File: src/rtl/sdram_addr_pkg.sv
`default_nettype none
// ============================================================================
//  Module      : sdram_addr_pkg
//  Description : Shared SDRAM address geometry, linear->(BA,COL,ROW) slice
//                positions and the write-traversal FSM state encoding.
//  Revision    : 1.0 - initial release
// ============================================================================
package sdram_addr_pkg;

   localparam int BA_W   = 2;
   localparam int COL_W  = 9;
   localparam int ROW_W  = 13;
   localparam int ADDR_W = BA_W + COL_W + ROW_W;

   // Bit positions of each field inside the linear word count
   localparam int ROW_LSB = 0;
   localparam int COL_LSB = ROW_LSB + ROW_W;
   localparam int BA_LSB  = COL_LSB + COL_W;

   // Write traversal FSM
   typedef enum logic [0:0] {
      ST_IDLE  = 1'b0,
      ST_ISSUE = 1'b1
   } wr_state_t;

endpackage : sdram_addr_pkg
`default_nettype wire

File: src/rtl/sdram_addr_map.sv
`default_nettype none
// ============================================================================
//  Module      : sdram_addr_map
//  Description : Combinational split of the linear word count into SDRAM
//                bank / column / row. Shared by the read and write traversals
//                so both walk the array in the same order.
//  Revision    : 1.0 - initial release
// ============================================================================
module sdram_addr_map
   import sdram_addr_pkg::*;
(
   input  logic [ADDR_W-1:0] i_count,
   output logic [BA_W-1:0]   o_ba,
   output logic [COL_W-1:0]  o_col,
   output logic [ROW_W-1:0]  o_row
);

   // Pure field extraction, row is the fastest-moving field
   always_comb begin
      o_ba  = i_count[BA_LSB  +: BA_W];
      o_col = i_count[COL_LSB +: COL_W];
      o_row = i_count[ROW_LSB +: ROW_W];
   end

endmodule : sdram_addr_map
`default_nettype wire

File: src/rtl/write_address_traversal.sv
`default_nettype none
// ============================================================================
//  Module      : write_address_traversal
//  Description : Generates one SDRAM write address per captured word in the
//                reader's traversal order, tracks occupancy against reader
//                consumption and reports FULL/EMPTY, drops and laps.
//  Revision    : 1.0 - initial release
// ============================================================================
module write_address_traversal
   import sdram_addr_pkg::*;
#(
   parameter int DROP_W       = 16,
   parameter int WRAP_W       = 8,
   parameter int AFULL_MARGIN = 1024
)
(
   input  logic              CLK_48MHZ,
   input  logic              RESET,
   input  logic              WRITE_REQ,
   input  logic              WRITE_DONE,
   input  logic              READ_NEXT,
   output logic [BA_W-1:0]   BA_WRITE_OUT,
   output logic [COL_W-1:0]  COL_WRITE_OUT,
   output logic [ROW_W-1:0]  ROW_WRITE_OUT,
   output logic              ADDR_VALID,
   output logic              FULL,
   output logic              ALMOST_FULL,
   output logic              EMPTY,
   output logic              UNDERRUN,
   output logic [ADDR_W:0]   FILL_COUNT,
   output logic [DROP_W-1:0] DROP_COUNT,
   output logic [WRAP_W-1:0] WRAP_COUNT
);

   localparam logic [ADDR_W:0] c_CAPACITY = {1'b1, {ADDR_W{1'b0}}};
   localparam logic [ADDR_W:0] c_MARGIN   = (ADDR_W+1)'(AFULL_MARGIN);

   wr_state_t           r_state;
   wr_state_t           w_state_nxt;
   logic                r_pending;
   logic                w_pending_nxt;
   logic [ADDR_W-1:0]   r_wr_count;
   logic [ADDR_W:0]     r_fill;
   logic                r_full;
   logic                r_afull;
   logic                r_empty;
   logic                r_underrun;
   logic [DROP_W-1:0]   r_drop;
   logic [WRAP_W-1:0]   r_wrap;

   logic                w_done_evt;
   logic                w_drop_inc;
   logic                w_addr_valid;
   logic                w_rd_dec;
   logic [ADDR_W:0]     w_fill_nxt;
   logic [ADDR_W:0]     w_free_nxt;

   // FSM state and single-deep pending-request register
   always_ff @(posedge CLK_48MHZ) begin
      if (RESET) begin
         r_state   <= ST_IDLE;
         r_pending <= 1'b0;
      end else begin
         r_state   <= w_state_nxt;
         r_pending <= w_pending_nxt;
      end
   end

   // Next-state, pending bookkeeping and drop detection
   always_comb begin
      w_state_nxt   = r_state;
      w_pending_nxt = r_pending;
      w_drop_inc    = 1'b0;
      w_done_evt    = 1'b0;
      w_addr_valid  = 1'b0;
      case (r_state)
         ST_IDLE: begin
            if (r_full) begin
               // No room: never overwrite, new requests are lost
               if (WRITE_REQ) begin
                  w_drop_inc = 1'b1;
               end
            end else if (WRITE_REQ || r_pending) begin
               // Pending word goes first; a concurrent request takes its slot
               w_state_nxt   = ST_ISSUE;
               w_pending_nxt = r_pending & WRITE_REQ;
            end
         end
         ST_ISSUE: begin
            w_addr_valid = 1'b1;
            if (WRITE_REQ) begin
               if (r_pending) begin
                  w_drop_inc = 1'b1;
               end else begin
                  w_pending_nxt = 1'b1;
               end
            end
            if (WRITE_DONE) begin
               w_done_evt  = 1'b1;
               w_state_nxt = ST_IDLE;
            end
         end
         default: begin
            w_state_nxt = ST_IDLE;
         end
      endcase
   end

   // Occupancy arithmetic; a read from an empty buffer is not counted
   always_comb begin
      w_rd_dec   = READ_NEXT && (r_fill != '0);
      w_fill_nxt = r_fill + {{ADDR_W{1'b0}}, w_done_evt}
                          - {{ADDR_W{1'b0}}, w_rd_dec};
      w_free_nxt = c_CAPACITY - w_fill_nxt;
   end

   // Write address counter and lap counter
   always_ff @(posedge CLK_48MHZ) begin
      if (RESET) begin
         r_wr_count <= '0;
         r_wrap     <= '0;
      end else if (w_done_evt) begin
         r_wr_count <= r_wr_count + 1'b1;
         if (r_wr_count == '1) begin
            r_wrap <= r_wrap + 1'b1;
         end
      end
   end

   // Fill level and its flags, all updated together from the next fill
   always_ff @(posedge CLK_48MHZ) begin
      if (RESET) begin
         r_fill  <= '0;
         r_full  <= 1'b0;
         r_afull <= 1'b0;
         r_empty <= 1'b1;
      end else begin
         r_fill  <= w_fill_nxt;
         r_full  <= (w_fill_nxt == c_CAPACITY);
         r_afull <= (w_free_nxt <= c_MARGIN);
         r_empty <= (w_fill_nxt == '0);
      end
   end

   // Sticky underrun flag and saturating drop counter
   always_ff @(posedge CLK_48MHZ) begin
      if (RESET) begin
         r_underrun <= 1'b0;
         r_drop     <= '0;
      end else begin
         if (READ_NEXT && (r_fill == '0)) begin
            r_underrun <= 1'b1;
         end
         if (w_drop_inc && (r_drop != '1)) begin
            r_drop <= r_drop + 1'b1;
         end
      end
   end

   sdram_addr_map u_addr_map (
      .i_count (r_wr_count),
      .o_ba    (BA_WRITE_OUT),
      .o_col   (COL_WRITE_OUT),
      .o_row   (ROW_WRITE_OUT)
   );

   assign ADDR_VALID  = w_addr_valid;
   assign FULL        = r_full;
   assign ALMOST_FULL = r_afull;
   assign EMPTY       = r_empty;
   assign UNDERRUN    = r_underrun;
   assign FILL_COUNT  = r_fill;
   assign DROP_COUNT  = r_drop;
   assign WRAP_COUNT  = r_wrap;

endmodule : write_address_traversal
`default_nettype wire

File: config.mk
export PLATFORM = asap7
export DESIGN_NAME = write_address_traversal
export DESIGN_NICKNAME = d
export VERILOG_FILES = /design/src/rtl/sdram_addr_pkg.sv /design/src/rtl/sdram_addr_map.sv /design/src/rtl/write_address_traversal.sv
export SDC_FILE = /design/constraint.sdc
export NUM_CORES = 1
export LEC_CHECK = 0
export BUFFER_PORTS_ARGS = -buffer_cell BUFx2_ASAP7_75t_R
export CORE_MARGIN = 1
export CORE_UTILIZATION = 33
export CORNER = BC
export CTS_BUF_LIST = BUFx8_ASAP7_75t_R
export DETAILED_ROUTE_END_ITERATION = 12
export GPL_TIMING_DRIVEN = 0
export PLACE_DENSITY_LB_ADDON = 0.2
export SETUP_SLACK_MARGIN = 15.0
export SLEW_MARGIN = 20
export SYNTH_ARGS = -nofsm -noshare
export SYNTH_HDL_FRONTEND = slang
export SYNTH_SLANG_ARGS = --single-unit
File: constraint.sdc
# times in ps, capacitances in fF
create_clock -name CLK_48MHZ -period 730 [get_ports CLK_48MHZ]
set_input_delay 146 -clock CLK_48MHZ [delete_from_list [all_inputs] [get_ports CLK_48MHZ]]
set_output_delay 146 -clock CLK_48MHZ [all_outputs]
set_load 3 [all_outputs]
# [Yosys cells after proc, flatten, opt, wreduce, memory -nomap -nowiden]
# Cells that the tools add are included.
[classes] addsub=6 order_cmp=1 eq_ne=6 muxes=16 bitwise_logic=2 reduce_logical=9
[ops] cell="$logic_not 25->1" n=2
[ops] cell="$add 25x1->25" n=1
[ops] cell="$eq 25x25->1 const B" n=1
[ops] cell="$le 25x11->1 const B" n=1
[ops] cell="$reduce_bool 25->1" n=1
[ops] cell="$sub 25x1->25" n=1
[ops] cell="$sub 25x25->25 const A" n=1
[ops] cell="$add 24x1->24 const B" n=1
[ops] cell="$eq 24x24->1 const B" n=1
[ops] cell="$add 16x1->16 const B" n=1
[ops] cell="$ne 16x16->1 const B" n=1
[ops] cell="$mux 1" n=13
[ops] cell="$add 8x1->8 const B" n=1
[ops] cell="$ne 2x2->1 const B" n=3
[ops] cell="$pmux 1 s2" n=3
[ops] cell="$logic_and 1x1->1" n=3
[ops] cell="$reduce_and 3->1" n=1
[ops] cell="$reduce_and 2->1" n=1
[ops] cell="$and 1x1->1" n=1
[ops] cell="$logic_or 1x1->1" n=1
[ops] cell="$not 1->1" n=1
[totals] register_bits=79 in_bits=5 output_inout_bits=78 wordCells=50

# [Logic depth before layout (Yosys ltp)]
# Gate-level depths: netlist of the first run.
[depth] word_depth=6 depth_mapped=18 depth_no_buf=17

# [Modules after synthesis]
# From an unflattened synthesis of the first run, not the netlist that was laid out.
[unflattened] hier_cells=654 hier_area_um2=77.143
[by_module_without_submodules] module="write_address_traversal" instances=1 cells_each=630 area_per_inst_um2=75.393 seq_area_each_um2=23.036
[by_module_without_submodules] module="sdram_addr_map" instances=1 cells_each=24 area_per_inst_um2=1.750 seq_area_each_um2=0.000

# [Worst setup path before layout of the first run]
# OpenSTA, ideal clock, no wires.
[synth_path] path_type="input -> register" from="in WRITE_DONE" to="reg r_afull, in the netlist ALMOST_FULL" setup_ps=12.2 arrival_time_ps=504.7 required_ps=717.8 slack_ps=213.1 stages=16 path_buffers=0 path_cell_list="NAND2x1 -> INVx1 -> XNOR2x2 -> OR2x2 -> FAx1 -> INVx1 -> AND5x1 -> AO31x2 -> OR3x1 -> AND5x1 -> OA211x2 -> AND5x2 -> AND4x2 -> AND5x2 -> OR5x1 -> AOI211x1"
[synth_between] elab_chain_cells=6
[synth_lines] item="start, declared" line_no="write_address_traversal.sv:20" source="input logic WRITE_DONE,"
[synth_lines] item="$mux 1" line_no="write_address_traversal.sv:98" source="if (WRITE_DONE) begin"
[synth_lines] item="$mux 1" line_no="write_address_traversal.sv:76" source="case (r_state)"
[synth_lines] item="$add 25x1->25" line_no="write_address_traversal.sv:112" source="w_fill_nxt = r_fill + {{ADDR_W{1'b0}}, w_done_evt}"
[synth_lines] item="$sub 25x1->25" line_no="write_address_traversal.sv:113" source="- {{ADDR_W{1'b0}}, w_rd_dec};"
[synth_lines] item="$sub 25x25->25" line_no="write_address_traversal.sv:114" source="w_free_nxt = c_CAPACITY - w_fill_nxt;"
[synth_lines] item="$le 25x11->1" line_no="write_address_traversal.sv:140" source="r_afull <= (w_free_nxt <= c_MARGIN);"
[synth_lines] item="end signal, assigned" line_no="write_address_traversal.sv:140"
[synth_lines] item="end, declared" line_no="write_address_traversal.sv:45" source="logic r_afull;"
# Every way passes these cells.
# A chain may end at the register's enable or synchronous reset.

# [Worst setup path in the final report of the first run]
# Same ends and word-level chain as after synthesis.

==> results.env, run 1 <==
CRITPATHREQUIREDTIME_PS=768
END_KIND='flop'
TRITONCTS='done'
VIAS=5640
REG2REG_SETUP_SLACK_PS=230
ACHIEVABLE-FREQUENCY_MHz=1940
YOSYS_REGISTER_BITS=79
CP_MAX_FO=7
R2R_CELLS=18
DESIGN.CORE.AREA_UM2=222
DRT-VIAS-PER-INSTANCE=6.89
ROWS=55
CTS.REPAIR.RESIZED=0
DETAILEDPLACEMENTHPWL_UM=1320
FINALCLOCKSKEW_PS=2.66
FINAL_CELL_AREA_UM2=86.3
SYNTHFLOPTYPE='DFFHQNx1_ASAP7_75t_R'
FLOORPLAN.INITIALDENSITY_PCT=33.4
DRT.ANTENNA.VIOLATING_NETS=0
CTS_HTREE_LEVELS=3
RUN_STATUS='complete, no violations'
POWER_PER_CELL_AREA_nW_PER_UM2=11000
CTS_ROOT_BUF='BUFx8_ASAP7_75t_R'
AREA_ADDED_BETWEEN_SYNTHESIS_AND_FINISH_PCT=16.1
WORSTHOLDPATHTYPE='flop to flop'
SLEW_VIOL_FINAL=0
WORSTSKEWPAIRLATENCY_PS=42
VDD.IR_DROP.WORST_mV=2.85
SETUP_TOTAL_NEG_SLACK_PS=0
CTS_SETUP_BUFFERS=0
DIE_Y_UM=17.0
MIN_PERIOD_PS=516
YOSYS.AREA.TOP_TYPE_SHARE_PCT=31.0
FINAL_LAYOUT_SIZE_SUFFIX_GT1_SHARE_PCT=36.7
FLOORPLAN.DIE.WIDTH_UM=17.0
LAYOUT_WORST_PATH_CYCLE_SHARE_PCT=70.7
NUMBER_OF_NETS_PRODUCED_BY_SYNTHESIS=617
GRT_FIRST_PASS_WIRELENGTH_UM=2630
SYNTH_TOP_CELL_BY_AREA='DFFHQNx1_ASAP7_75t_R'
REG2REG_TO='ALMOST_FULL$_SDFF_PP0_'
PLACED_CELLS_INCL_TAPS=803
CTS_MADE_BUFFERS=9
MAPPEDNETLISTAREA_UM2=74.3
POST_DRT_WL_PER_CELL_UM=2.04
DRT-PASS1-ITER-COUNT=3
TIGHTEST_SLEW_PS=57.7
GP_CONGESTION=0.549
END_POINT_OF_THE_CRITICAL_PATH='ALMOST_FULL$_SDFF_PP0_'
FILLERINSTANCES=1155
YOSYSWARNINGCOUNT=1
SLEW-LIMIT-HEADROOM_PCT=82.0
CLOCK_PATH_BUFFERS=2
GRT_SETUP_UNREPAIRED='no'
FIRST_ITER_VIOLATIONS=162
POWER_LEAKAGE_nW=55.6
SYNTH_CELL_TYPE_COUNT=44
YS_ASYNC_SR_FRACTION_PCT=0
SYNTH_CELLS=611
R2R_START='FILL_COUNT[5]$_SDFF_PP0_'
FINAL_NETS=710
SYNTH.YOSYS.SEQ_AREA_SHARE_PCT=31.0
ROUTE.DETAILED.DRC=0
TRACK_USAGE_PCT=7.07
ANTENNA_CELLS_INSERTED=0
HOLD_VIOL=0
WORST_SETUP_SP='WRITE_DONE'
TOTAL_POWER_W=0.000946
CLKSLEWWORSTSETUPHOLDPATHS_PS=14
MAX_CAP_VIOLATIONS=0
CRIT_PATH_START_KIND='input pin'
SYN_AVG_CELL_AREA_UM2=0.122
TOTALWIRELENGTH_UM=1670
PORT_BUFFERS=82
PLACED_AREA_UM2=83.5
DIE_AREA_UM2=289
PIN_COUNT_OF_THE_BIGGEST_NET_ENTERING_GLOBAL_ROUTING=16
LAYOUT_COMMONEST_CELL='BUFx2_ASAP7_75t_R'
SETUP_CRIT_PATH_KIND='input pin to flop'
MOST-COMMON-LAYOUT-CELLS='104 x BUFx2_ASAP7_75t_R, 91 x INVx1_ASAP7_75t_R, 79 x DFFHQNx1_ASAP7_75t_R'
YS_TOP_CELLS_BY_AREA='DFFHQNx1_ASAP7_75t_R 31%, XNOR2x2_ASAP7_75t_R 8.2%, AND3x1_ASAP7_75t_R 6.1%'
GRT.OVERFLOW.TOTAL=0
CTS_HOLD_BUFS=0
FLOORPLAN.IO_PINS=83
CLOCK_SINK_COUNT=79
FINALSETUPVIOLCOUNT=0
STDCELL_COUNT=819
GRT_PASS1_VIAS=5262
ARRIVAL_TIME_REPORTED_FOR_THE_CRITICAL_PATH_ENDPOINT_PS=554
[logic make-up (layout without fill, tap and decap cells)]
family                   Yosys count  in the layout  share of synthesized area, %
AND/OR/NAND/NOR                  272            272                          34.4
buffers and inverters            124            222                          9.05
AO/OA/AOI/OAI                     86             86                          14.7
flip-flops                        79             79                          31.0
XOR/XNOR                          49             49                          10.6
adder cells (fa/ha/maj)            1              1                         0.275
[worst min-delay path by stage]
stage	from	endpoint	slack [ps]	cells after the start
2_1_floorplan	DROP_COUNT[15]$_SDFFE_PP0P_	DROP_COUNT[15]$_SDFFE_PP0P_	37	1
3_3_place_gp	DROP_COUNT[15]$_SDFFE_PP0P_	DROP_COUNT[15]$_SDFFE_PP0P_	39	1
3_5_place_dp	DROP_COUNT[15]$_SDFFE_PP0P_	DROP_COUNT[15]$_SDFFE_PP0P_	39	1
4_1_cts	DROP_COUNT[15]$_SDFFE_PP0P_	DROP_COUNT[15]$_SDFFE_PP0P_	39	1
5_1_grt	DROP_COUNT[15]$_SDFFE_PP0P_	DROP_COUNT[15]$_SDFFE_PP0P_	40	1
6_report	DROP_COUNT[15]$_SDFFE_PP0P_	DROP_COUNT[15]$_SDFFE_PP0P_	39	1
[cell type report]
cell class                 instances  area [µm²]  area share, %
tap                              110        3.21           3.72
clock buffer                      10        1.75           2.03
clock inverter                     6        1.04           1.20
inverter                          92        4.04           4.68
sequential                        79        23.0           26.7
multi-input combinational        408        44.5           51.6
buffer                            32        2.68           3.11
timing repair buffer              82        5.98           6.93
[synth_stat cells (2+ instances only)]
| master | number |
|---|---|
| BUFx2_ASAP7_75t_R | 22 |
| AOI21x1_ASAP7_75t_R | 12 |
| BUFx3_ASAP7_75t_R | 6 |
| DFFHQNx1_ASAP7_75t_R | 79 |
| NOR2x1_ASAP7_75t_R | 30 |
| XNOR2x2_ASAP7_75t_R | 38 |
| OA21x2_ASAP7_75t_R | 9 |
| OAI22x1_ASAP7_75t_R | 2 |
| AO31x2_ASAP7_75t_R | 5 |
| NOR3x1_ASAP7_75t_R | 2 |
| OR2x2_ASAP7_75t_R | 18 |
| AND4x1_ASAP7_75t_R | 11 |
| OA22x2_ASAP7_75t_R | 2 |
| AO211x2_ASAP7_75t_R | 2 |
| AO22x1_ASAP7_75t_R | 2 |
| OR5x1_ASAP7_75t_R | 11 |
| AO32x1_ASAP7_75t_R | 7 |
| AO21x1_ASAP7_75t_R | 14 |
| AND5x1_ASAP7_75t_R | 8 |
| AND4x2_ASAP7_75t_R | 2 |
| AO221x1_ASAP7_75t_R | 2 |
| AND2x2_ASAP7_75t_R | 30 |
| AOI211x1_ASAP7_75t_R | 3 |
| BUFx6f_ASAP7_75t_R | 3 |
| INVx1_ASAP7_75t_R | 91 |
| OR4x1_ASAP7_75t_R | 17 |
| OR3x1_ASAP7_75t_R | 47 |
| AND3x1_ASAP7_75t_R | 52 |
| XOR2x2_ASAP7_75t_R | 10 |
| OA211x2_ASAP7_75t_R | 7 |
| NAND2x1_ASAP7_75t_R | 39 |
| OAI21x1_ASAP7_75t_R | 15 |
| AND5x2_ASAP7_75t_R | 2 |
[stage by stage]
| step | utilization, % | hold WS (ps) | setup slack [ps] |
|---|---|---|---|
| floorplan | - | 36.9 | 213 |
| detailed placement | 37.6 | 38.8 | 165 |
| CTS | 38.8 | 39.1 | 216 |
| global route | 38.8 | 40.0 | 202 |
| finish | 38.8 | 38.9 | 214 |
| global placement | 37.6 | 38.7 | 166 |
[routing by layer]
layer | vias up | track usage [%] | wire length (µm) | part of all wire [%]
M2 | 3087 | 16.7 | 700 | 42
M1 | 2253 | - | - | -
M6 | 0 | 0 | 0 | 0
M3 | 257 | 13.8 | 781 | 47
M7 | - | 0 | 0 | 0
M4 | 43 | 2.27 | 134 | 8.0
M5 | 0 | 1.75 | 54 | 3.2
[sequential cells by signal, summed over array words and instances (netlist names)]
| name | count |
|---|---|
| r_pending | 1 |
| r_wr_count | 24 |
| FILL_COUNT | 25 |
| FULL | 1 |
| r_state | 1 |
| EMPTY | 1 |
| DROP_COUNT | 16 |
| WRAP_COUNT | 8 |
| UNDERRUN | 1 |
| ALMOST_FULL | 1 |
[worst max-delay path, stage by stage]
cell and delay, ps:
BUFx2_ASAP7_75t_R 14, NAND2x1_ASAP7_75t_R 21, INVx1_ASAP7_75t_R 15, XNOR2x2_ASAP7_75t_R 24, OR2x2_ASAP7_75t_R 15, FAx1_ASAP7_75t_R 24
INVx1_ASAP7_75t_R 24, AND5x1_ASAP7_75t_R 45, AO31x2_ASAP7_75t_R 27, OR3x1_ASAP7_75t_R 15, AND5x1_ASAP7_75t_R 25, OA211x2_ASAP7_75t_R 25
AND5x2_ASAP7_75t_R 30, AND4x2_ASAP7_75t_R 32, AND5x2_ASAP7_75t_R 32, OR5x1_ASAP7_75t_R 19, AOI211x1_ASAP7_75t_R 13
[where the power goes]
group	switching [W]	internal, W	total, W
clock	0.0000719	0.0000685	0.000140
sequential	0.0000174	0.000202	0.000220
combinational	0.000303	0.000282	0.000586
No activity file was read; power rests on OpenSTA's default activity.
==> inputs of run 2 (changes only) <==
Clock period 730 ps to 430 ps, I/O delays scaled along.
==> run 2 against run 1 <==
The run now ends with setup timing unresolved. Non-clock buffer count rose by 28. Critical path depth rose by 2. Clock-buffer cell count did not move. Power rose by 77%. Die area did not move. Flip-flop and latch count did not move. Critical path type is now flop to flop.
==> results.env, run 2 (synthesis results as in run 1) <==
ANTENNA_CELLS_INSERTED=0
ARRIVAL_TIME_REPORTED_FOR_THE_CRITICAL_PATH_ENDPOINT_PS=488
WORSTSKEWPAIRLATENCY_PS=42
CRITICAL-PATH-MAX-STAGE-DELAY_PS=42
TOTAL_POWER_W=0.00168
FLOORPLAN.INITIALDENSITY_PCT=33.4
DRT-PASS1-ITER-COUNT=4
LARGEST_REG_FLOPS=25
VIOLATIONS='setup timing'
GRT_FIRST_PASS_WIRELENGTH_UM=2620
CLOCK_PATH_BUFFERS=2
CLKSLEWWORSTSETUPHOLDPATHS_PS=15
MIN_FROM='DROP_COUNT[15]$_SDFFE_PP0P_'
END_KIND='flop'
DRT.ANTENNA.VIOLATING_NETS=0
POWER_LEAKAGE_nW=59.2
RUN_STATUS='complete, but fails checks'
TIGHTEST_SLEW_PS=52.0
LAYOUT_WORST_PATH_CYCLE_SHARE_PCT=106
DIE_Y_UM=17.0
PIN_COUNT_OF_THE_BIGGEST_NET_ENTERING_GLOBAL_ROUTING=16
CP_TOP_FAMILY='simple AND/OR/NAND/NOR gates'
CPMAXSTAGEDELAYCELL='DFFHQNx1_ASAP7_75t_R'
MULTI_INPUT_COMB_AREA_UM2=45.0
SETUP_CRIT_PATH_KIND='flop to flop'
MAX_CAP_VIOLATIONS=0
FF_LATCH_AREA_UM2=23.1
DESIGN.CORE.AREA_UM2=222
FINAL_LAYOUT_SIZE_SUFFIX_GT1_SHARE_PCT=39.9
MIN_PERIOD_PS=456
REG2REG_TO='ALMOST_FULL$_SDFF_PP0_'
FILLERINSTANCES=1151
GP_CONGESTION=0.550
TOTALWIRELENGTH_UM=1710
PLACE_WS_PS=-60.8
ROWS=55
R2R_START='FILL_COUNT[5]$_SDFF_PP0_'
POST_DRT_WL_PER_CELL_UM=2.02
WL_M3_UM=816
TRACK_USAGE_PCT=7.14
TIMING.CRITICAL_PATH.MODE_CELL='OR5x1_ASAP7_75t_R'
WL_M4_UM=129
VIAS=5795
GRT.OVERFLOW.TOTAL=0
SLEW_VIOL_FINAL=0
SETUP_TOTAL_NEG_SLACK_PS=-66.0
GRT_PASS1_VIAS=5342
CRITPATHREQUIREDTIME_PS=462
GRT_SETUP_UNREPAIRED='yes'
FLOORPLAN.IO_PINS=83
FIRST_ITER_VIOLATIONS=169
FLOORPLAN.DIE.WIDTH_UM=17.0
AREA_ADDED_BETWEEN_SYNTHESIS_AND_FINISH_PCT=20.5
DRT-VIAS-PER-INSTANCE=6.84
FINALCLOCKSKEW_PS=2.80
CP_MAX_FO=5
CRIT_CHAIN='BUFx6f, AND4x2, AND4x1, AOI21x1, XNOR2x2, OR2x2, FAx1, BUFx3, NAND2x1, OR5x1, BUFx3, AO211x2, OR5x1, OA211x2, AND5x2, AND4x2, AND5x2, OR5x1, AOI211x1'
REG2REG_SETUP_SLACK_PS=-26
FINALWORSTSETUPSLACK_PS=-26.3
DIE_AREA_UM2=289
FINALSETUPVIOLCOUNT=3
WHS_PATH_DEPTH=1
R2R_CELLS=19
CTS_HOLD_BUFS=0
CRIT_PATH_START_KIND='flop'
FINAL_NETS=738
CRITICAL_PATH.N_BUFFERS_INVERTERS=3
VDD.IR_DROP.WORST_mV=4.75
ROUTE.LAYER.M2.WL_UM=716
CTS_HTREE_LEVELS=3
SLEW-LIMIT-HEADROOM_PCT=83.7
LAYOUT_COMMONEST_CELL='BUFx2_ASAP7_75t_R'
CTS_MADE_BUFFERS=9
PORT_BUFFERS=82
CLOCK_SINK_COUNT=79
WORSTHOLDENDPOINT='DROP_COUNT[15]$_SDFFE_PP0P_'
CTS_ROOT_BUF='BUFx8_ASAP7_75t_R'
WORSTHOLDPATHTYPE='flop to flop'
ACHIEVABLE-FREQUENCY_MHz=2190
POWER_PER_CELL_AREA_nW_PER_UM2=18700
ROUTE.DETAILED.DRC=0
DETAILEDPLACEMENTHPWL_UM=1300
TRITONCTS='done'
MOST-COMMON-LAYOUT-CELLS='103 x BUFx2_ASAP7_75t_R, 91 x INVx1_ASAP7_75t_R, 77 x DFFHQNx1_ASAP7_75t_R'
HOLD_VIOL=0
## run 2: power breakdown
group	leakage [nW]	internal (W)	switching [W]	total [W]
combinational	44.2	0.000531	0.000535	0.00107
sequential	13.0	0.000344	0.0000266	0.000371
clock	2.03	0.000117	0.000122	0.000239
## run 2: worst register-to-register path, stage delays in order, from the launching register on
cell	delay (ps)
DFFHQNx1_ASAP7_75t_R	42
BUFx6f_ASAP7_75t_R	15
AND4x2_ASAP7_75t_R	25
AND4x1_ASAP7_75t_R	29
AOI21x1_ASAP7_75t_R	11
XNOR2x2_ASAP7_75t_R	21
OR2x2_ASAP7_75t_R	19
FAx1_ASAP7_75t_R	28
BUFx3_ASAP7_75t_R	21
NAND2x1_ASAP7_75t_R	6
OR5x1_ASAP7_75t_R	38
BUFx3_ASAP7_75t_R	18
AO211x2_ASAP7_75t_R	18
OR5x1_ASAP7_75t_R	30
OA211x2_ASAP7_75t_R	30
AND5x2_ASAP7_75t_R	18
AND4x2_ASAP7_75t_R	14
AND5x2_ASAP7_75t_R	22
OR5x1_ASAP7_75t_R	29
AOI211x1_ASAP7_75t_R	11
## run 2: final cells by class
cell class	count	share of cell area, %
sequential	79	25.8
tap	110	3.58
multi-input combinational	408	50.2
inverter	92	4.51
clock buffer	10	1.95
buffer	32	3.37
timing repair buffer	110	9.41
clock inverter	6	1.17
## run 2: through the flow
step | area [µm²] | std cells | utilization (%) | hold WS, ps
floorplan | 74.5 | 611 | - | 36.9
global placement | 83.7 | 803 | 37.7 | 38.4
detailed placement | 83.7 | 803 | 37.7 | 38.5
CTS | 88.8 | 840 | 40.0 | 38.8
global route | 89.5 | 847 | 40.3 | 39.7
finish | 89.5 | 847 | 40.3 | 38.4
## run 2: what timing repair did
item,4_1_cts,5_1_grt
pin swaps,10,7
resized for setup,9,2
setup buffers,21,7
setup endpoints to repair,4,4
## run 2: metal layers
| layer | vias up | track usage, % | share of wire [%] |
|---|---|---|---|
| M1 | 2308 | - | - |
| M2 | 3155 | 16.7 | 42 |
| M3 | 287 | 14.1 | 48 |
| M4 | 45 | 2.24 | 7.6 |
| M5 | 0 | 1.77 | 2.6 |
| M6 | 0 | 0 | 0 |
| M7 | - | 0 | 0 |
## run 2: worst max-delay path by stage
stage,start,to,slack [ps],depth (start not counted)
3_3_place_gp,WRITE_DONE,ALMOST_FULL$_SDFF_PP0_,-60,17
4_1_cts,FILL_COUNT[12]$_SDFF_PP0_,ALMOST_FULL$_SDFF_PP0_,-28,19
2_1_floorplan,FILL_COUNT[5]$_SDFF_PP0_,ALMOST_FULL$_SDFF_PP0_,-23,18
3_5_place_dp,WRITE_DONE,ALMOST_FULL$_SDFF_PP0_,-61,17
5_1_grt,FILL_COUNT[5]$_SDFF_PP0_,ALMOST_FULL$_SDFF_PP0_,-36,19
6_report,FILL_COUNT[5]$_SDFF_PP0_,ALMOST_FULL$_SDFF_PP0_,-26,19
==> inputs of run 3 (changes only) <==
Settings changed: PLACE_DENSITY_LB_ADDON 0.2 to unset, SKIP_CTS_REPAIR_TIMING set to 1.
==> run 3 against run 2 <==
The run still ends with setup timing unresolved. Power down 0.98%. Combinational power about the same. Clock-buffer cell count down 1. Sequential power about the same. First-iteration DRC count down 24%. Via count down 3.0%. Utilization down 0.34 points. Worst setup slack worse by 4.6 ps. Flip-flop and latch count unchanged. Clock power about the same.
==> results.env, run 3 (synthesis results as in run 1) <==
DRT-PASS1-ITER-COUNT=4
LARGEST_REG_FLOPS=25
CLKSLEWWORSTSETUPHOLDPATHS_PS=15
PLACED_CELLS_INCL_TAPS=803
SLEW_VIOL_FINAL=0
WL_M4_UM=136
FINALSETUPVIOLCOUNT=3
CPMAXSTAGEDELAYCELL='OR5x1_ASAP7_75t_R'
GRT_SETUP_UNREPAIRED='yes'
CRIT_CHAIN='BUFx3, AND4x1, AND4x2, AOI21x1, XNOR2x2, OR2x2, FAx1, BUFx3, NAND2x1, OR5x1, BUFx3, AOI211x1, OA21x2, OA211x2, AND5x2, AND4x2, AND5x2, OAI22x1, AOI211x1'
TIMING.CRITICAL_PATH.MODE_CELL='BUFx3_ASAP7_75t_R'
FLOORPLAN.DIE.WIDTH_UM=17.0
HOLD_SLACK_PS=38.5
VIAS=5619
CRITICAL_PATH_CELL_COUNT=19
CP_MAX_FO=10
TOTALWIRELENGTH_UM=1640
TRITONCTS='done'
AREA_ADDED_BETWEEN_SYNTHESIS_AND_FINISH_PCT=19.5
FIRST_ITER_VIOLATIONS=129
LAYOUT_COMMONEST_CELL='BUFx2_ASAP7_75t_R'
GRT.OVERFLOW.TOTAL=0
SETUP_CRIT_PATH_KIND='flop to flop'
POWER_PER_CELL_AREA_nW_PER_UM2=18700
ROUTE.DETAILED.DRC=0
GRT_FIRST_PASS_WIRELENGTH_UM=2540
GP_CONGESTION=0.543
CRIT_PATH_START_KIND='flop'
FINAL_NETS=734
GRT_PASS1_VIAS=5017
DRT.ANTENNA.VIOLATING_NETS=0
SLEW-LIMIT-HEADROOM_PCT=84.6
DRT-VIAS-PER-INSTANCE=6.67
POST_DRT_WL_PER_CELL_UM=1.94
ROWS=55
VIOLATIONS='setup timing'
DIE_Y_UM=17.0
PORT_BUFFERS=82
CP_TOP_FAMILY='simple AND/OR/NAND/NOR gates'
CLOCK_SINK_COUNT=79
CLOCK_PATH_BUFFERS=2
LAYOUT_WORST_PATH_CYCLE_SHARE_PCT=107
WORSTSKEWPAIRLATENCY_PS=43
DIE_AREA_UM2=289
DESIGN.CORE.AREA_UM2=222
FLOORPLAN.INITIALDENSITY_PCT=33.4
CRITICAL-PATH-MAX-STAGE-DELAY_PS=42
CTS_ROOT_BUF='BUFx8_ASAP7_75t_R'
WHS_PATH_DEPTH=1
CTS_HTREE_LEVELS=3
ANTENNA_CELLS_INSERTED=0
WORSTHOLDPATHTYPE='flop to flop'
CTS_MADE_BUFFERS=9
ARRIVAL_TIME_REPORTED_FOR_THE_CRITICAL_PATH_ENDPOINT_PS=493
STDCELL_COUNT=843
FINALCLOCKSKEW_PS=2.79
RUN_STATUS='complete, but fails checks'
MAX_CAP_VIOLATIONS=0
POWER_LEAKAGE_nW=58.2
HOLD_VIOL=0
WL_M3_UM=739
MOST-COMMON-LAYOUT-CELLS='104 x BUFx2_ASAP7_75t_R, 91 x INVx1_ASAP7_75t_R, 77 x DFFHQNx1_ASAP7_75t_R'
VDD.IR_DROP.WORST_mV=5.40
FINALWORSTSETUPSLACK_PS=-30.8
R2R_CELLS=19
END_KIND='flop'
FLOORPLAN.IO_PINS=83
DETAILEDPLACEMENTHPWL_UM=1270
TIGHTEST_SLEW_PS=49.2
CRITICAL_PATH.N_BUFFERS_INVERTERS=3
MIN_PERIOD_PS=461
TRACK_USAGE_PCT=6.91
PIN_COUNT_OF_THE_BIGGEST_NET_ENTERING_GLOBAL_ROUTING=17
CRITPATHREQUIREDTIME_PS=462
FINAL_LAYOUT_SIZE_SUFFIX_GT1_SHARE_PCT=39.4
ACHIEVABLE-FREQUENCY_MHz=2170
ROUTE.LAYER.M2.WL_UM=707
==> run 3: cell types whose count changed in the layout (fill, tap and decap cells not counted), sizes merged <==
cell and delta:
BUF -5, INV +1
==> run 3: power breakdown <==
part / leakage, nW / total, W / internal, W / switching, W
clock: 2.00 / 0.000236 / 0.000109 / 0.000127
combinational: 43.2 / 0.00105 / 0.000527 / 0.000526
sequential: 13.0 / 0.000371 / 0.000344 / 0.0000271
==> run 3: per-stage QoR <==
stage	area [µm²]	power, W	setup slack [ps]	setup TNS, ps	util, %
after CTS	86.4	0.00161	-44.8	-126	38.9
final	88.8	0.00166	-30.8	-82.4	40.0
after global placement	83.7	0.00138	-56.5	-167	37.7
after global routing	88.8	0.00172	-42.6	-115	40.0
after floorplan	74.5	0.00125	-23.2	-56.8	-
after detailed placement	83.7	0.00138	-56.5	-167	37.7
==> run 3: final timing paths <==
path / start / to / slack, ps
worst max-delay path: FILL_COUNT[14]$_SDFF_PP0_ / ALMOST_FULL$_SDFF_PP0_ / -31
worst min-delay path: DROP_COUNT[15]$_SDFFE_PP0P_ / DROP_COUNT[15]$_SDFFE_PP0P_ / 39
worst min register to register: DROP_COUNT[15]$_SDFFE_PP0P_ / DROP_COUNT[15]$_SDFFE_PP0P_ / 39
worst max register to register: FILL_COUNT[14]$_SDFF_PP0_ / ALMOST_FULL$_SDFF_PP0_ / -31
==> run 3: area by class of cell <==
cell class                      count  area [µm²]
Clock buffer                        9        1.57
Multi-Input combinational cell    408        44.8
Buffer                             32        2.80
Tap cell                          110        3.21
Clock inverter                      7        1.20
Inverter                           92        4.04
Sequential cell                    79        23.1
Fill cell                        1124         133
Timing Repair Buffer              106        8.08
==> run 3: per-layer routing <==
layer  GRT usage (%)  vias to the layer above  part of all wire [%]
M7                 0                        -                     0
M6                 0                        0                     0
M5              1.91                        0                   3.2
M4              2.13                       41                   8.3
M3              12.9                      261                    45
M2              17.0                     3016                    43
M1                 -                     2301                     -
